`src/rtl/multicycle_ctrl.sv`:
```
// rtl/multicycle_ctrl.sv - Multicycle MIPS-subset control FSM with memory-wait timeout
//
// Sequences FETCH/DECODE/EXEC/MEMRD/MEMWR/WB for a small MIPS subset and
// raises datapath strobes per state. Memory requests that see no mem_ack
// within TIMEOUT cycles, and unsupported opcodes, park the controller in
// TRAP until reset.
//
// Ports:
//   clk, rst_n            clock, asynchronous active-low reset
//   run                   allow instruction execution (sampled in IDLE and at retire)
//   opcode, rd, rt        fields of the instruction held in the external IR
//   zero_flag             ALU equality result for BEQ
//   mem_ack               single-cycle memory completion strobe
//   mem_req/we/sel        memory request, write, address select (0=PC, 1=ALU)
//   ir_we, pc_we, reg_we  IR / PC / register-file write enables
//   alu_src_imm           ALU B operand = sign-extended immediate
//   pc_src                00=PC+4, 01=branch target, 10=jump target
//   dst_sel               00=rd, 01=rt, 10=r31
//   busy, err             instruction in flight; fatal-fault flag
//   retired               count of completed instructions (wraps)

module multicycle_ctrl #(
  parameter int TIMEOUT = 16
) (
  input  logic        clk,
  input  logic        rst_n,
  input  logic        run,
  input  logic [5:0]  opcode,
  input  logic [4:0]  rd,
  input  logic [4:0]  rt,
  input  logic        zero_flag,
  input  logic        mem_ack,
  output logic        mem_req,
  output logic        mem_we,
  output logic        mem_sel,
  output logic        ir_we,
  output logic        pc_we,
  output logic        reg_we,
  output logic        alu_src_imm,
  output logic [1:0]  pc_src,
  output logic [1:0]  dst_sel,
  output logic        busy,
  output logic        err,
  output logic [15:0] retired
);

  localparam logic [5:0] OP_RTYPE = 6'b000000;
  localparam logic [5:0] OP_ADDI  = 6'b001000;
  localparam logic [5:0] OP_LW    = 6'b100011;
  localparam logic [5:0] OP_SW    = 6'b101011;
  localparam logic [5:0] OP_BEQ   = 6'b000100;
  localparam logic [5:0] OP_J     = 6'b000010;
  localparam logic [5:0] OP_JAL   = 6'b000011;

  // Last wait count at which an ack is still accepted; no ack here means timeout.
  localparam logic [7:0] WAIT_LAST = 8'(TIMEOUT - 1);

  typedef enum logic [2:0] {
    IDLE, FETCH, DECODE, EXEC, MEMRD, MEMWR, WB, TRAP
  } state_t;

  state_t      state, state_next;
  logic [7:0]  wait_cnt;
  logic [15:0] retire_cnt;
  logic        retire;
  logic        mem_state;
  logic        wait_expired;
  logic        op_supported;
  logic        op_imm;
  state_t      retire_target;

  assign retired      = retire_cnt;
  assign mem_state    = (state == FETCH) || (state == MEMRD) || (state == MEMWR);
  assign wait_expired = !mem_ack && (wait_cnt == WAIT_LAST);
  assign op_imm       = (opcode == OP_ADDI) || (opcode == OP_LW) || (opcode == OP_SW);
  assign retire_target = run ? FETCH : IDLE;

  always_comb begin
    op_supported = 1'b0;
    case (opcode)
      OP_RTYPE, OP_ADDI, OP_LW, OP_SW, OP_BEQ, OP_J, OP_JAL: op_supported = 1'b1;
      default: op_supported = 1'b0;
    endcase
  end

  always_comb begin
    state_next  = state;
    retire      = 1'b0;
    mem_req     = 1'b0;
    mem_we      = 1'b0;
    mem_sel     = 1'b0;
    ir_we       = 1'b0;
    pc_we       = 1'b0;
    reg_we      = 1'b0;
    alu_src_imm = 1'b0;
    pc_src      = 2'b00;
    dst_sel     = 2'b00;
    busy        = 1'b0;
    err         = 1'b0;

    case (state)
      IDLE: begin
        if (run) state_next = FETCH;
      end

      FETCH: begin
        busy    = 1'b1;
        mem_req = 1'b1;
        if (mem_ack) begin
          ir_we      = 1'b1;
          pc_we      = 1'b1;
          state_next = DECODE;
        end else if (wait_expired) begin
          state_next = TRAP;
        end
      end

      DECODE: begin
        busy       = 1'b1;
        state_next = op_supported ? EXEC : TRAP;
      end

      EXEC: begin
        busy        = 1'b1;
        alu_src_imm = op_imm;
        case (opcode)
          OP_RTYPE, OP_ADDI, OP_JAL: state_next = WB;
          OP_LW:  state_next = MEMRD;
          OP_SW:  state_next = MEMWR;
          OP_BEQ: begin
            pc_src     = 2'b01;
            pc_we      = zero_flag;
            retire     = 1'b1;
            state_next = retire_target;
          end
          OP_J: begin
            pc_src     = 2'b10;
            pc_we      = 1'b1;
            retire     = 1'b1;
            state_next = retire_target;
          end
          // Opcode changed under us after DECODE: treat as a fault.
          default: state_next = TRAP;
        endcase
      end

      MEMRD, MEMWR: begin
        busy        = 1'b1;
        mem_req     = 1'b1;
        mem_sel     = 1'b1;
        mem_we      = (state == MEMWR);
        alu_src_imm = op_imm;
        if (mem_ack) begin
          if (state == MEMRD) begin
            state_next = WB;
          end else begin
            retire     = 1'b1;
            state_next = retire_target;
          end
        end else if (wait_expired) begin
          state_next = TRAP;
        end
      end

      WB: begin
        busy       = 1'b1;
        retire     = 1'b1;
        state_next = retire_target;
        case (opcode)
          OP_ADDI, OP_LW: begin
            dst_sel = 2'b01;
            reg_we  = (rt != 5'd0);
          end
          OP_JAL: begin
            dst_sel = 2'b10;
            reg_we  = 1'b1;
            pc_we   = 1'b1;
            pc_src  = 2'b10;
          end
          default: begin
            dst_sel = 2'b00;
            reg_we  = (rd != 5'd0);
          end
        endcase
      end

      TRAP: begin
        err = 1'b1;
      end

      default: state_next = TRAP;
    endcase
  end

  always_ff @(posedge clk or negedge rst_n) begin
    if (!rst_n) begin
      state      <= IDLE;
      wait_cnt   <= 8'd0;
      retire_cnt <= 16'd0;
    end else begin
      state <= state_next;
      if (retire) retire_cnt <= retire_cnt + 16'd1;
      // Any state change restarts the wait window, so every request state is entered at 0.
      if (state_next != state) begin
        wait_cnt <= 8'd0;
      end else if (mem_state && !mem_ack) begin
        wait_cnt <= wait_cnt + 8'd1;
      end
    end
  end

endmodule

```
`config.mk`:
```
export PLATFORM = asap7
export DESIGN_NAME = multicycle_ctrl
export DESIGN_NICKNAME = d
export VERILOG_FILES = /design/src/rtl/multicycle_ctrl.sv
export SDC_FILE = /design/constraint.sdc
export NUM_CORES = 1
export LEC_CHECK = 0
export BUFFER_PORTS_ARGS = -buffer_cell BUFx2_ASAP7_75t_R
export CORE_MARGIN = 1
export CORE_UTILIZATION = 55
export CORNER = BC
export DETAILED_ROUTE_END_ITERATION = 10
export HOLD_SLACK_MARGIN = 12.0
export PLACE_DENSITY_LB_ADDON = 0.05
export SYNTH_ARGS = -nofsm -noshare
export SYNTH_HDL_FRONTEND = slang
export SYNTH_SLANG_ARGS = --single-unit
```
`constraint.sdc`:
```
# times in ps, capacitances in fF
create_clock -name clk -period 460 [get_ports clk]
set_clock_uncertainty 15 [all_clocks]
set_input_delay 23 -clock clk [delete_from_list [all_inputs] [get_ports clk]]
set_output_delay 23 -clock clk [all_outputs]
set_load 1 [all_outputs]
```
==> results of run 1 <==
-- flip-flops by register name (all words and copies together), names as in the netlist --
| signal | count |
|---|---|
| wait_cnt | 8 |
| state | 3 |
| retired | 16 |
-- power by group through the flow --
stage	Combinational (uW)	Clock [uW]	Sequential [uW]
detailed placement	219	0	132
global route	232	42.2	132
floorplan	192	0	114
CTS	222	40.1	130
finish	221	39.8	130
global placement	220	0	132
-- final cells by class --
class | instances | area (sq um) | share of cell area
clock inverter | 1 | 0.1021 | 0.002961
sequential | 27 | 10.24 | 0.2970
tie | 27 | 1.181 | 0.03426
inverter | 33 | 1.458 | 0.04230
multi-input combinational | 145 | 15.82 | 0.4590
clock buffer | 3 | 0.2187 | 0.006345
timing repair buffer | 54 | 3.937 | 0.1142
tap | 52 | 1.516 | 0.04399
-- stage by stage --
step                      setup slack, ps  instances    util  hold slack (ps)  total power [uW]
after floorplan                     202.4        239       -           -8.904             305.9
after global placement              173.5        333  0.6751            23.72             351.5
after detailed placement            171.6        333  0.6751            22.82             351.4
after CTS                           162.7        342  0.6888            12.04             391.4
after global routing                156.6        342  0.6888            12.38             406.2
final                               162.2        342  0.6888            12.04             390.6
-- worst min-delay path, delay by kind of cell --
kind	cells	cell delay, ps
simple gates	4	46
buf+inv	1	14
-- kinds of logic after synthesis --
kind of cell | after synthesis | share of synthesized area
AO/OA/AOI/OAI | 28 | 0.1175
AND/OR/NAND/NOR | 98 | 0.3323
XOR/XNOR | 19 | 0.1092
buffers and inverters | 40 | 0.07779
other | 1 | 0.001546
flip-flops | 27 | 0.3617
-- layer usage --
metal  vias to the layer above  global-route usage  routed length [um]
M3                         142              0.1472                 242
M2                        1159              0.1798                 196
M4                          35             0.02299                  54
M7                           -                   0                   0
M6                           0                   0                   0
M5                           0             0.02603                  25
M1                         849                   -                   -
-- timing repair --
item,4_1_cts,5_1_grt
endpoints found under the hold margin,28,0
gates resized for setup,0,0
hold buffers,5,0
-- cells in the final DEF, fill, tap and decap left out, drive strengths merged --
cell	count
AND3	14
XNOR2	17
AND5	1
NOR2	8
AOI211	2
INV	34
OR5	4
NAND3	2
BUF	57
OR2	9
AND4	9
NAND2	7
AOI22	1
OR3	20
OA211	6
AO32	1
AND2	14
AO211	1
OR4	8
OA21	6
OAI21	4
AOI21	1
XOR2	2
OAI22	1
TIEHI	27
DFFASRHQN	27
NOR3	2
AO21	5
-- worst max-delay path by stage --
stage               startpoint          end  slack, ps
floorplan             state[2]  wait_cnt[7]        202
global placement      state[1]  retired[15]        174
detailed placement    state[0]  wait_cnt[7]        172
CTS                   state[1]  retired[15]        163
global route          state[1]  retired[15]        157
finish                state[1]  retired[15]        162
==> flow_summary.yaml, run 1 <==
sta:
  final-hold-violation-count: 0
  maxSlewViolCount: 0
  finalSetupViolations: 0
  timing.fmax_mhz: 3358
  max_slew.worst_pin.slew_ps: 87.29
  final.setup.tns_ps: 0
  post-route-period-util: 0.6473
  timing.max_slew.rel_slack: 0.7272
  fin_crit_ps: 297.8
  grt_setup_unrepaired: "no"
detailed_routing:
  drt_drc_violations_left: 0
  drt-pass1-iter-count: 3
  drt.antenna.violating_nets: 0
  vias_per_cell: 6.389
  wirelength_um: 517
  wl_per_cell_um: 1.512
  detailroute.via_count: 2185
  first_iter_violations: 43
global_route:
  grt_start_max_net_pins: 28
  grt-ovfl-total: 0
  first_global_vias: 2000
  groute.usage.overall: 0.07711
  grt_pass1_wl_um: 870
clock_tree:
  ctsLongestPathBuffers: 2
  tritoncts.num_buffers: 3
  cts.root.buffer_cell: "BUFx2"
  worstSkewPairLatency_ps: 40
  clk_transition_reported_paths_ps: 38
  tritoncts: "done"
  clk_sink_count: 27
  htree_levels: 1
  postCtsSetupRepairBufs: 0
synthesis:
  yosys_most_used_dff: "DFFASRHQNx1"
  ys_seq_elements: 27
  ys.warnings.count: 1
  synth_seq_area_share: 0.3617
  commonest_cells_in_the_synthesized_netlist: "INVx1 (32), DFFASRHQNx1 (27), OR3x1 (17)"
  asyncSetResetFlopFracSynth: 1.000
  yosysTopAreaCell: "DFFASRHQNx1"
  synth_cell_type_count: 36
  postSynthAreaPerCell_sq_um: 0.1329
  netlist_top_cells_area: "DFFASRHQNx1 (36%), XNOR2x2 (7.9%), OR3x1 (5.3%)"
  instance_count_of_the_mapped_netlist: 213
  yosys.cell_count.top_type: "INVx1"
  post_synth_instance_area_sq_um: 28.30
  synth_top_area_frac: 0.3617
worst_setup_path:
  worst-endpoint-required_ps: 470
  r2r_end: "retired[15]"
  timing.critical_path.max_delay_family: "simple AND/OR/NAND/NOR gates"
  cpPeakStageDelay_ps: 80
  r2r_cells: 6
  crit_chain: "OR2x2, OR4x2, AO211x2, OR5x1, OR4x1, XNOR2x1"
  setup_slack_reg_to_reg_ps: 162
  critical_path_cell_count: 6
  crit_path_max_fo: 15
  critical_path.reg2reg.startpoint: "state[1]"
  arrival_ps: 307
  critPathSlowestCell: "DFFASRHQNx1"
  critPathLaunchType: "flop"
  cp-end-kind: "flop"
  cp_num_buf_inv: 0
  timing.setup.critical_path_class: "flop to flop"
place:
  gpl.final_weighted_congestion: 0.5543
  placedInstanceArea_sq_um: 33.78
  io_buffers: 49
  hpwlAfterDp_um: 413.6
die:
  die_height_um: 9.173
  core_area_sq_um: 50.04
  rows: 26
  top_level_ports: 50
  die_width_um: 9.173
  initial_core_util: 0.5656
  design.die.area_sq_um: 84.14
power_and_ir_drop:
  clkPwrFrac: 0.102
  power_report.internal_total_uw: 221.5
  ir_worst_vdd_mv: 3.509
  p_leak_uw: 0.01946
  gate_power_share: 0.566
  powerDensity_mw_per_mm2: 11330
  netSwitchingPower_uw: 169.1
  power_frac_seq: 0.332
  power_switching_share: 0.4330
hold_path:
  hold_end: "wait_cnt[2]"
  hold_sp: "mem_ack"
  timing.hold.worst.class: "primary input to flop"
  worst_hold_path.num_cells: 5
run:
  cap_viol_max_count: 0
final_layout:
  area.growth.synth_to_final_pct: 21.79
  insertedDiodeCount: 0
  fillerInstances: 308
  summed_area_of_non_filler_cells_in_the_final_layout_sq_um: 34.47
  drive_above_1_share: 0.3966
  fin_nets: 312
status:
  status: "finished, final reports clean"
No activity file was read; power rests on OpenSTA's default activity.
==> run 2: changes to the inputs <==
Settings changed: ABC_AREA set to 1, CORE_UTILIZATION 55 to 51.
Clock period 460 ps to 240 ps, I/O delays scaled along.
==> flow_summary.yaml, run 2 <==
final_layout:
  area.growth.synth_to_final_pct: 30.45
  insertedDiodeCount: 0
  largest_register_ffs: 16
  fin_nets: 391
  fillerInstances: 375
  drive_above_1_share: 0.3930
  most-common-layout-cells: "BUFx2 (62), INVx1 (43), NAND2x1 (32)"
  finish.utilization: 0.6927
  mostFrequentLayoutCell: "BUFx2"
sta:
  post-route-period-util: 0.9910
  timing.max_slew.rel_slack: 0.7317
  timing.fmax_mhz: 4204
  hold_ws_ps: 15.96
  finalSetupViolations: 0
  max_slew.worst_pin.slew_ps: 85.84
  grt_setup_unrepaired: "yes"
  fin_ws_ps: 2.153
  final-hold-violation-count: 0
  maxSlewViolCount: 0
  fin_crit_ps: 237.8
synthesis:
  synth_cell_type_count: 35
  yosysTopAreaCell: "DFFASRHQNx1"
  commonest_cells_in_the_synthesized_netlist: "INVx1 (45), NAND2x1 (32), DFFASRHQNx1 (27), NOR2x1 (25)"
  post_synth_instance_area_sq_um: 33.23
  synth_top_area_frac: 0.3080
  asyncSetResetFlopFracSynth: 1.000
  synth_seq_area_share: 0.3080
  instance_count_of_the_mapped_netlist: 255
  yosys_most_used_dff: "DFFASRHQNx1"
  netlist_top_cells_area: "DFFASRHQNx1 (31%), NAND2x1 (8.4%), NOR3x1 (6.8%)"
  ys.warnings.count: 1
  ys_seq_elements: 27
  postSynthAreaPerCell_sq_um: 0.1303
  yosys.cell_count.top_type: "INVx1"
power_and_ir_drop:
  power_switching_share: 0.4906
  total_power_uw: 1031
  netSwitchingPower_uw: 505.9
  gate_power_share: 0.718
  power_report.internal_total_uw: 525.2
  power_frac_seq: 0.206
  powerDensity_mw_per_mm2: 23790
  clkPwrFrac: 0.076
  ir_worst_vdd_mv: 6.961
  p_leak_uw: 0.02419
clock_tree:
  clk_transition_reported_paths_ps: 35
  tritoncts.num_buffers: 3
  clk_sink_count: 27
  htree_levels: 1
  ctsLongestPathBuffers: 2
  tritoncts: "done"
  worstSkewPairLatency_ps: 41
  cts.root.buffer_cell: "BUFx2"
global_route:
  globalRoutem2Util: 0.1643
  groute.usage.overall: 0.07508
  grt_start_max_net_pins: 28
  grt_pass1_wl_um: 991
  grt-ovfl-total: 0
  grt-busiest-layer: "M2"
  first_global_vias: 2367
  groute.layer.m4.usage: 0.01784
  gr-usage-m3: 0.1560
place:
  io_buffers: 49
  pre_cts_ws_ps: 0.2800
  hpwlAfterDp_um: 495.9
  gpl.final_weighted_congestion: 0.5469
die:
  die_height_um: 10.07
  initial_core_util: 0.5310
  top_level_ports: 50
  die_width_um: 10.07
  rows: 29
  core_area_sq_um: 62.58
  design.die.area_sq_um: 101.4
worst_setup_path:
  critical_path.reg2reg.startpoint: "state[0]"
  worst-endpoint-required_ps: 253
  critPathLaunchType: "flop"
  critPathSlowestCell: "DFFASRHQNx1"
  cp-end-kind: "flop"
  crit_path_max_fo: 8
  timing.setup.critical_path_class: "flop to flop"
  crit_chain: "BUFx3, OR3x1, NAND2x1, INVx1, OAI21x1, NOR2x1, NAND3x1, NAND3x2, NOR3x1"
  arrival_ps: 251
  critical_path_cell_count: 9
  cp_num_buf_inv: 2
  timing.critical_path.max_delay_family: "simple AND/OR/NAND/NOR gates"
  source_of_the_critical_timing_path: "state[0]"
  cpPeakStageDelay_ps: 60
  r2r_cells: 9
hold_path:
  timing.hold.worst.class: "primary input to flop"
  hold_sp: "run"
  worst_hold_path.num_cells: 7
detailed_routing:
  drt-pass1-iter-count: 4
  drt.antenna.violating_nets: 0
  first_iter_violations: 46
  wirelength_um: 596
  detailroute.via_count: 2397
  detail_route.wirelength.m2_um: 227
  wl_per_cell_um: 1.396
  wl_m3_um: 299
  drt_drc_violations_left: 0
  vias_per_cell: 5.614
  dr_wl_m4_um: 39
status:
  status: "finished, final reports clean"
run:
  cap_viol_max_count: 0
[run 2: changes by cell type after synthesis, moves of 10 or more]
cell	delta
INVx1	+13
NOR2x1	+17
XOR2x2	+10
NOR3x1	+12
OAI21x1	+10
NAND2x1	+25
OR3x1	-16
XNOR2x2	-12
[run 2: power by group through the flow]
stage	registers [uW]	logic, uW	clock network (uW)
finish	213	740	78.1
global placement	217	653	0
global route	215	774	84.6
CTS	213	687	80.0
floorplan	211	502	0
detailed placement	218	654	0
[run 2: cell type report]
class	count	area (sq um)	area share
Clock inverter	1	0.1021	0.002355
Tap cell	58	1.691	0.03902
Tie cell	27	1.181	0.02725
Sequential cell	27	10.24	0.2361
Inverter	52	2.493	0.05752
Clock buffer	3	0.2187	0.005045
Multi-Input combinational cell	171	20.41	0.4709
Timing Repair Buffer	88	7.013	0.1618
[run 2: per-layer routing]
layer  vias up  part of all wire
M1         995                 -
M2        1264              0.38
M3         102              0.50
M4          36             0.065
M5           0             0.047
M6           0                 0
M7           -                 0
[run 2: repair_timing]
action                     4_1_cts  5_1_grt
pin swaps                        1        6
hold buffers                    10        0
setup endpoints to repair       12       11
resized for setup                4        3
setup buffers                    2       10
hold endpoints to repair        38        0
[run 2: worst min-delay path, cell delays in order]
cell and delay, ps:
BUFx2 10, BUFx2 12, BUFx2 13, OAI21x1 6
BUFx2 13, NAND2x1 5, BUFx2 12
[run 2: path summary, 6_finish.rpt]
check / to / slack [ps]
setup / recovery: wait_cnt[5] / 2
hold / removal: state[0] / 16
setup reg to reg: wait_cnt[5] / 2
hold reg to reg: retired[15] / 28
max in group asynchronous: retired[13] / 165
min in group asynchronous: retired[6] / 20
[run 2: kinds of logic (layout without fill, tap and decap cells)]
group,after synthesis,in the layout,synth area share
simple gates,116,116,0.3971
buf+inv,56,144,0.08864
compound gates,40,40,0.1321
xor+xnor,15,15,0.07284
other cells,1,27,0.001316
flops,27,27,0.3080
[run 2: metrics by stage]
step / std cells / cell area, sq um / TNS, ps
finish: 427 / 43.35 / 0
global route: 427 / 43.35 / -41.58
CTS: 417 / 42.17 / 0
detailed placement: 401 / 40.75 / 0
global placement: 401 / 40.75 / 0
floorplan: 281 / 34.37 / -3.461
==> run 3: changes to the inputs <==
Settings changed: CORE_UTILIZATION 51 to 30, RECOVER_POWER set to 50.
==> flow_summary.yaml, run 3 (same netlist as run 2, synthesis figures left out) <==
status:
  status: "complete, but fails checks"
  violations: "setup timing"
detailed_routing:
  dr_wl_m4_um: 48
  drt-pass1-iter-count: 2
  detail_route.wirelength.m2_um: 282
  first_iter_violations: 21
  wirelength_um: 656
  drt_drc_violations_left: 0
  vias_per_cell: 5.396
  detailroute.via_count: 2423
  drt.antenna.violating_nets: 0
  wl_per_cell_um: 1.461
  wl_m3_um: 299
sta:
  timing.max_slew.rel_slack: 0.7125
  fin_ws_ps: -2.437
  post-route-period-util: 1.010
  max_slew.worst_pin.slew_ps: 92.00
  maxSlewViolCount: 0
  fin_crit_ps: 242.4
  finalSetupViolations: 8
  final-hold-violation-count: 0
  grt_setup_unrepaired: "yes"
  timing.fmax_mhz: 4125
final_layout:
  area.growth.synth_to_final_pct: 33.13
  mostFrequentLayoutCell: "BUFx2"
  summed_area_of_non_filler_cells_in_the_final_layout_sq_um: 44.24
  insertedDiodeCount: 0
  most-common-layout-cells: "BUFx2 (59), INVx1 (45), BUFx3 (34)"
  fin_nets: 395
  drive_above_1_share: 0.4021
  largest_register_ffs: 16
die:
  top_level_ports: 50
  die_width_um: 12.52
  initial_core_util: 0.3091
  core_area_sq_um: 107.5
  design.die.area_sq_um: 156.9
  rows: 38
  die_height_um: 12.52
global_route:
  grt-ovfl-total: 0
  first_global_vias: 2330
  grt_start_max_net_pins: 28
  groute.usage.overall: 0.05319
  grt_pass1_wl_um: 1059
clock_tree:
  ctsLongestPathBuffers: 2
  tritoncts: "done"
  clk_sink_count: 27
  htree_levels: 1
  cts.root.buffer_cell: "BUFx2"
  clk_transition_reported_paths_ps: 36
  tritoncts.num_buffers: 3
  worstSkewPairLatency_ps: 40
worst_setup_path:
  critPathSlowestCell: "DFFASRHQNx1"
  crit_chain: "BUFx3, BUFx3, NAND3x2, NAND2x1, NOR2x1, OAI21x1, AOI21x1, NAND2x1, NAND3x2, NOR3x1"
  worst-endpoint-required_ps: 261
  critPathLaunchType: "flop"
  timing.critical_path.max_delay_family: "simple AND/OR/NAND/NOR gates"
  cp-end-kind: "flop"
  cpPeakStageDelay_ps: 63
  arrival_ps: 263
  crit_path_max_fo: 8
  cp_num_buf_inv: 2
  timing.setup.critical_path_class: "flop to flop"
place:
  io_buffers: 49
  hpwlAfterDp_um: 534.3
  pre_cts_ws_ps: 0.5808
  placedInstanceArea_sq_um: 41.74
  gpl.final_weighted_congestion: 0.5309
run:
  cap_viol_max_count: 0
hold_path:
  timing.hold.worst.class: "primary input to async pin"
power_and_ir_drop:
  powerDensity_mw_per_mm2: 23750
  ir_worst_vdd_mv: 9.002
  p_leak_uw: 0.02483
## run 3: changes by cell type in the layout (fill, tap and decap cells not counted), sizes merged
cell,before,now
BUF,91,95
## run 3: tightest hold or removal path: cells and delay by family
family                 cells  cell delay [ps]
buffers and inverters      5               86
## run 3: timing repair
item,4_1_cts,5_1_grt
setup buffers,7,4
hold buffers,9,0
setup endpoints to repair,12,12
pin swaps,4,5
endpoints found under the hold margin,37,0
gates resized for setup,7,3
## run 3: where the power goes
part / internal (uW) / total, uW / switching (uW)
registers: 179 / 212 / 33.0
logic: 340 / 761 / 421
clock network: 20.4 / 76.9 / 56.6
total: 540 / 1050 / 510
## run 3: layout make-up
type                    instances  area, sq um
fillers                       595        63.25
clock inverters                 1      0.08748
inverters                      52        2.464
clock buffers                   3       0.2187
repair buffers                 92        7.348
multi-input cells             171        20.48
well taps                      76        2.216
tie cells                      27        1.181
flip-flops and latches         27        10.24
## run 3: path summary, 6_finish.rpt
check / start / end / slack [ps] / cells past startpoint
worst min register to register: retired[15] / retired[15] / 28 / 1
min in group clk: run / state[0] / 14 / 7
max in group asynchronous: rst_n / retired[10] / 175 / 5
worst max register to register: state[0] / wait_cnt[1] / -2 / 10
worst max-delay path: state[0] / wait_cnt[1] / -2 / 10
worst min-delay path: rst_n / state[2] / 12 / 5
## run 3: per-stage QoR
step,setup TNS (ps),std cells,util,hold WS [ps],total power (uW)
global placement,0,425,0.3884,12.12,909.9
detailed placement,0,425,0.3884,12.73,903.9
global route,-90.54,449,0.4116,14.26,1101
CTS,-3.128,445,0.4064,12.44,1040
finish,-10.66,449,0.4116,11.69,1050
floorplan,-3.461,281,-,-19.90,713.5
## run 3: metal layers
layer | up-vias | track usage | share of wire
M7 | - | 0 | 0
M6 | 0 | 0 | 0
M5 | 0 | 0.01723 | 0.038
M4 | 29 | 0.01693 | 0.073
M3 | 94 | 0.1023 | 0.46
M2 | 1296 | 0.1242 | 0.43
M1 | 1004 | - | -
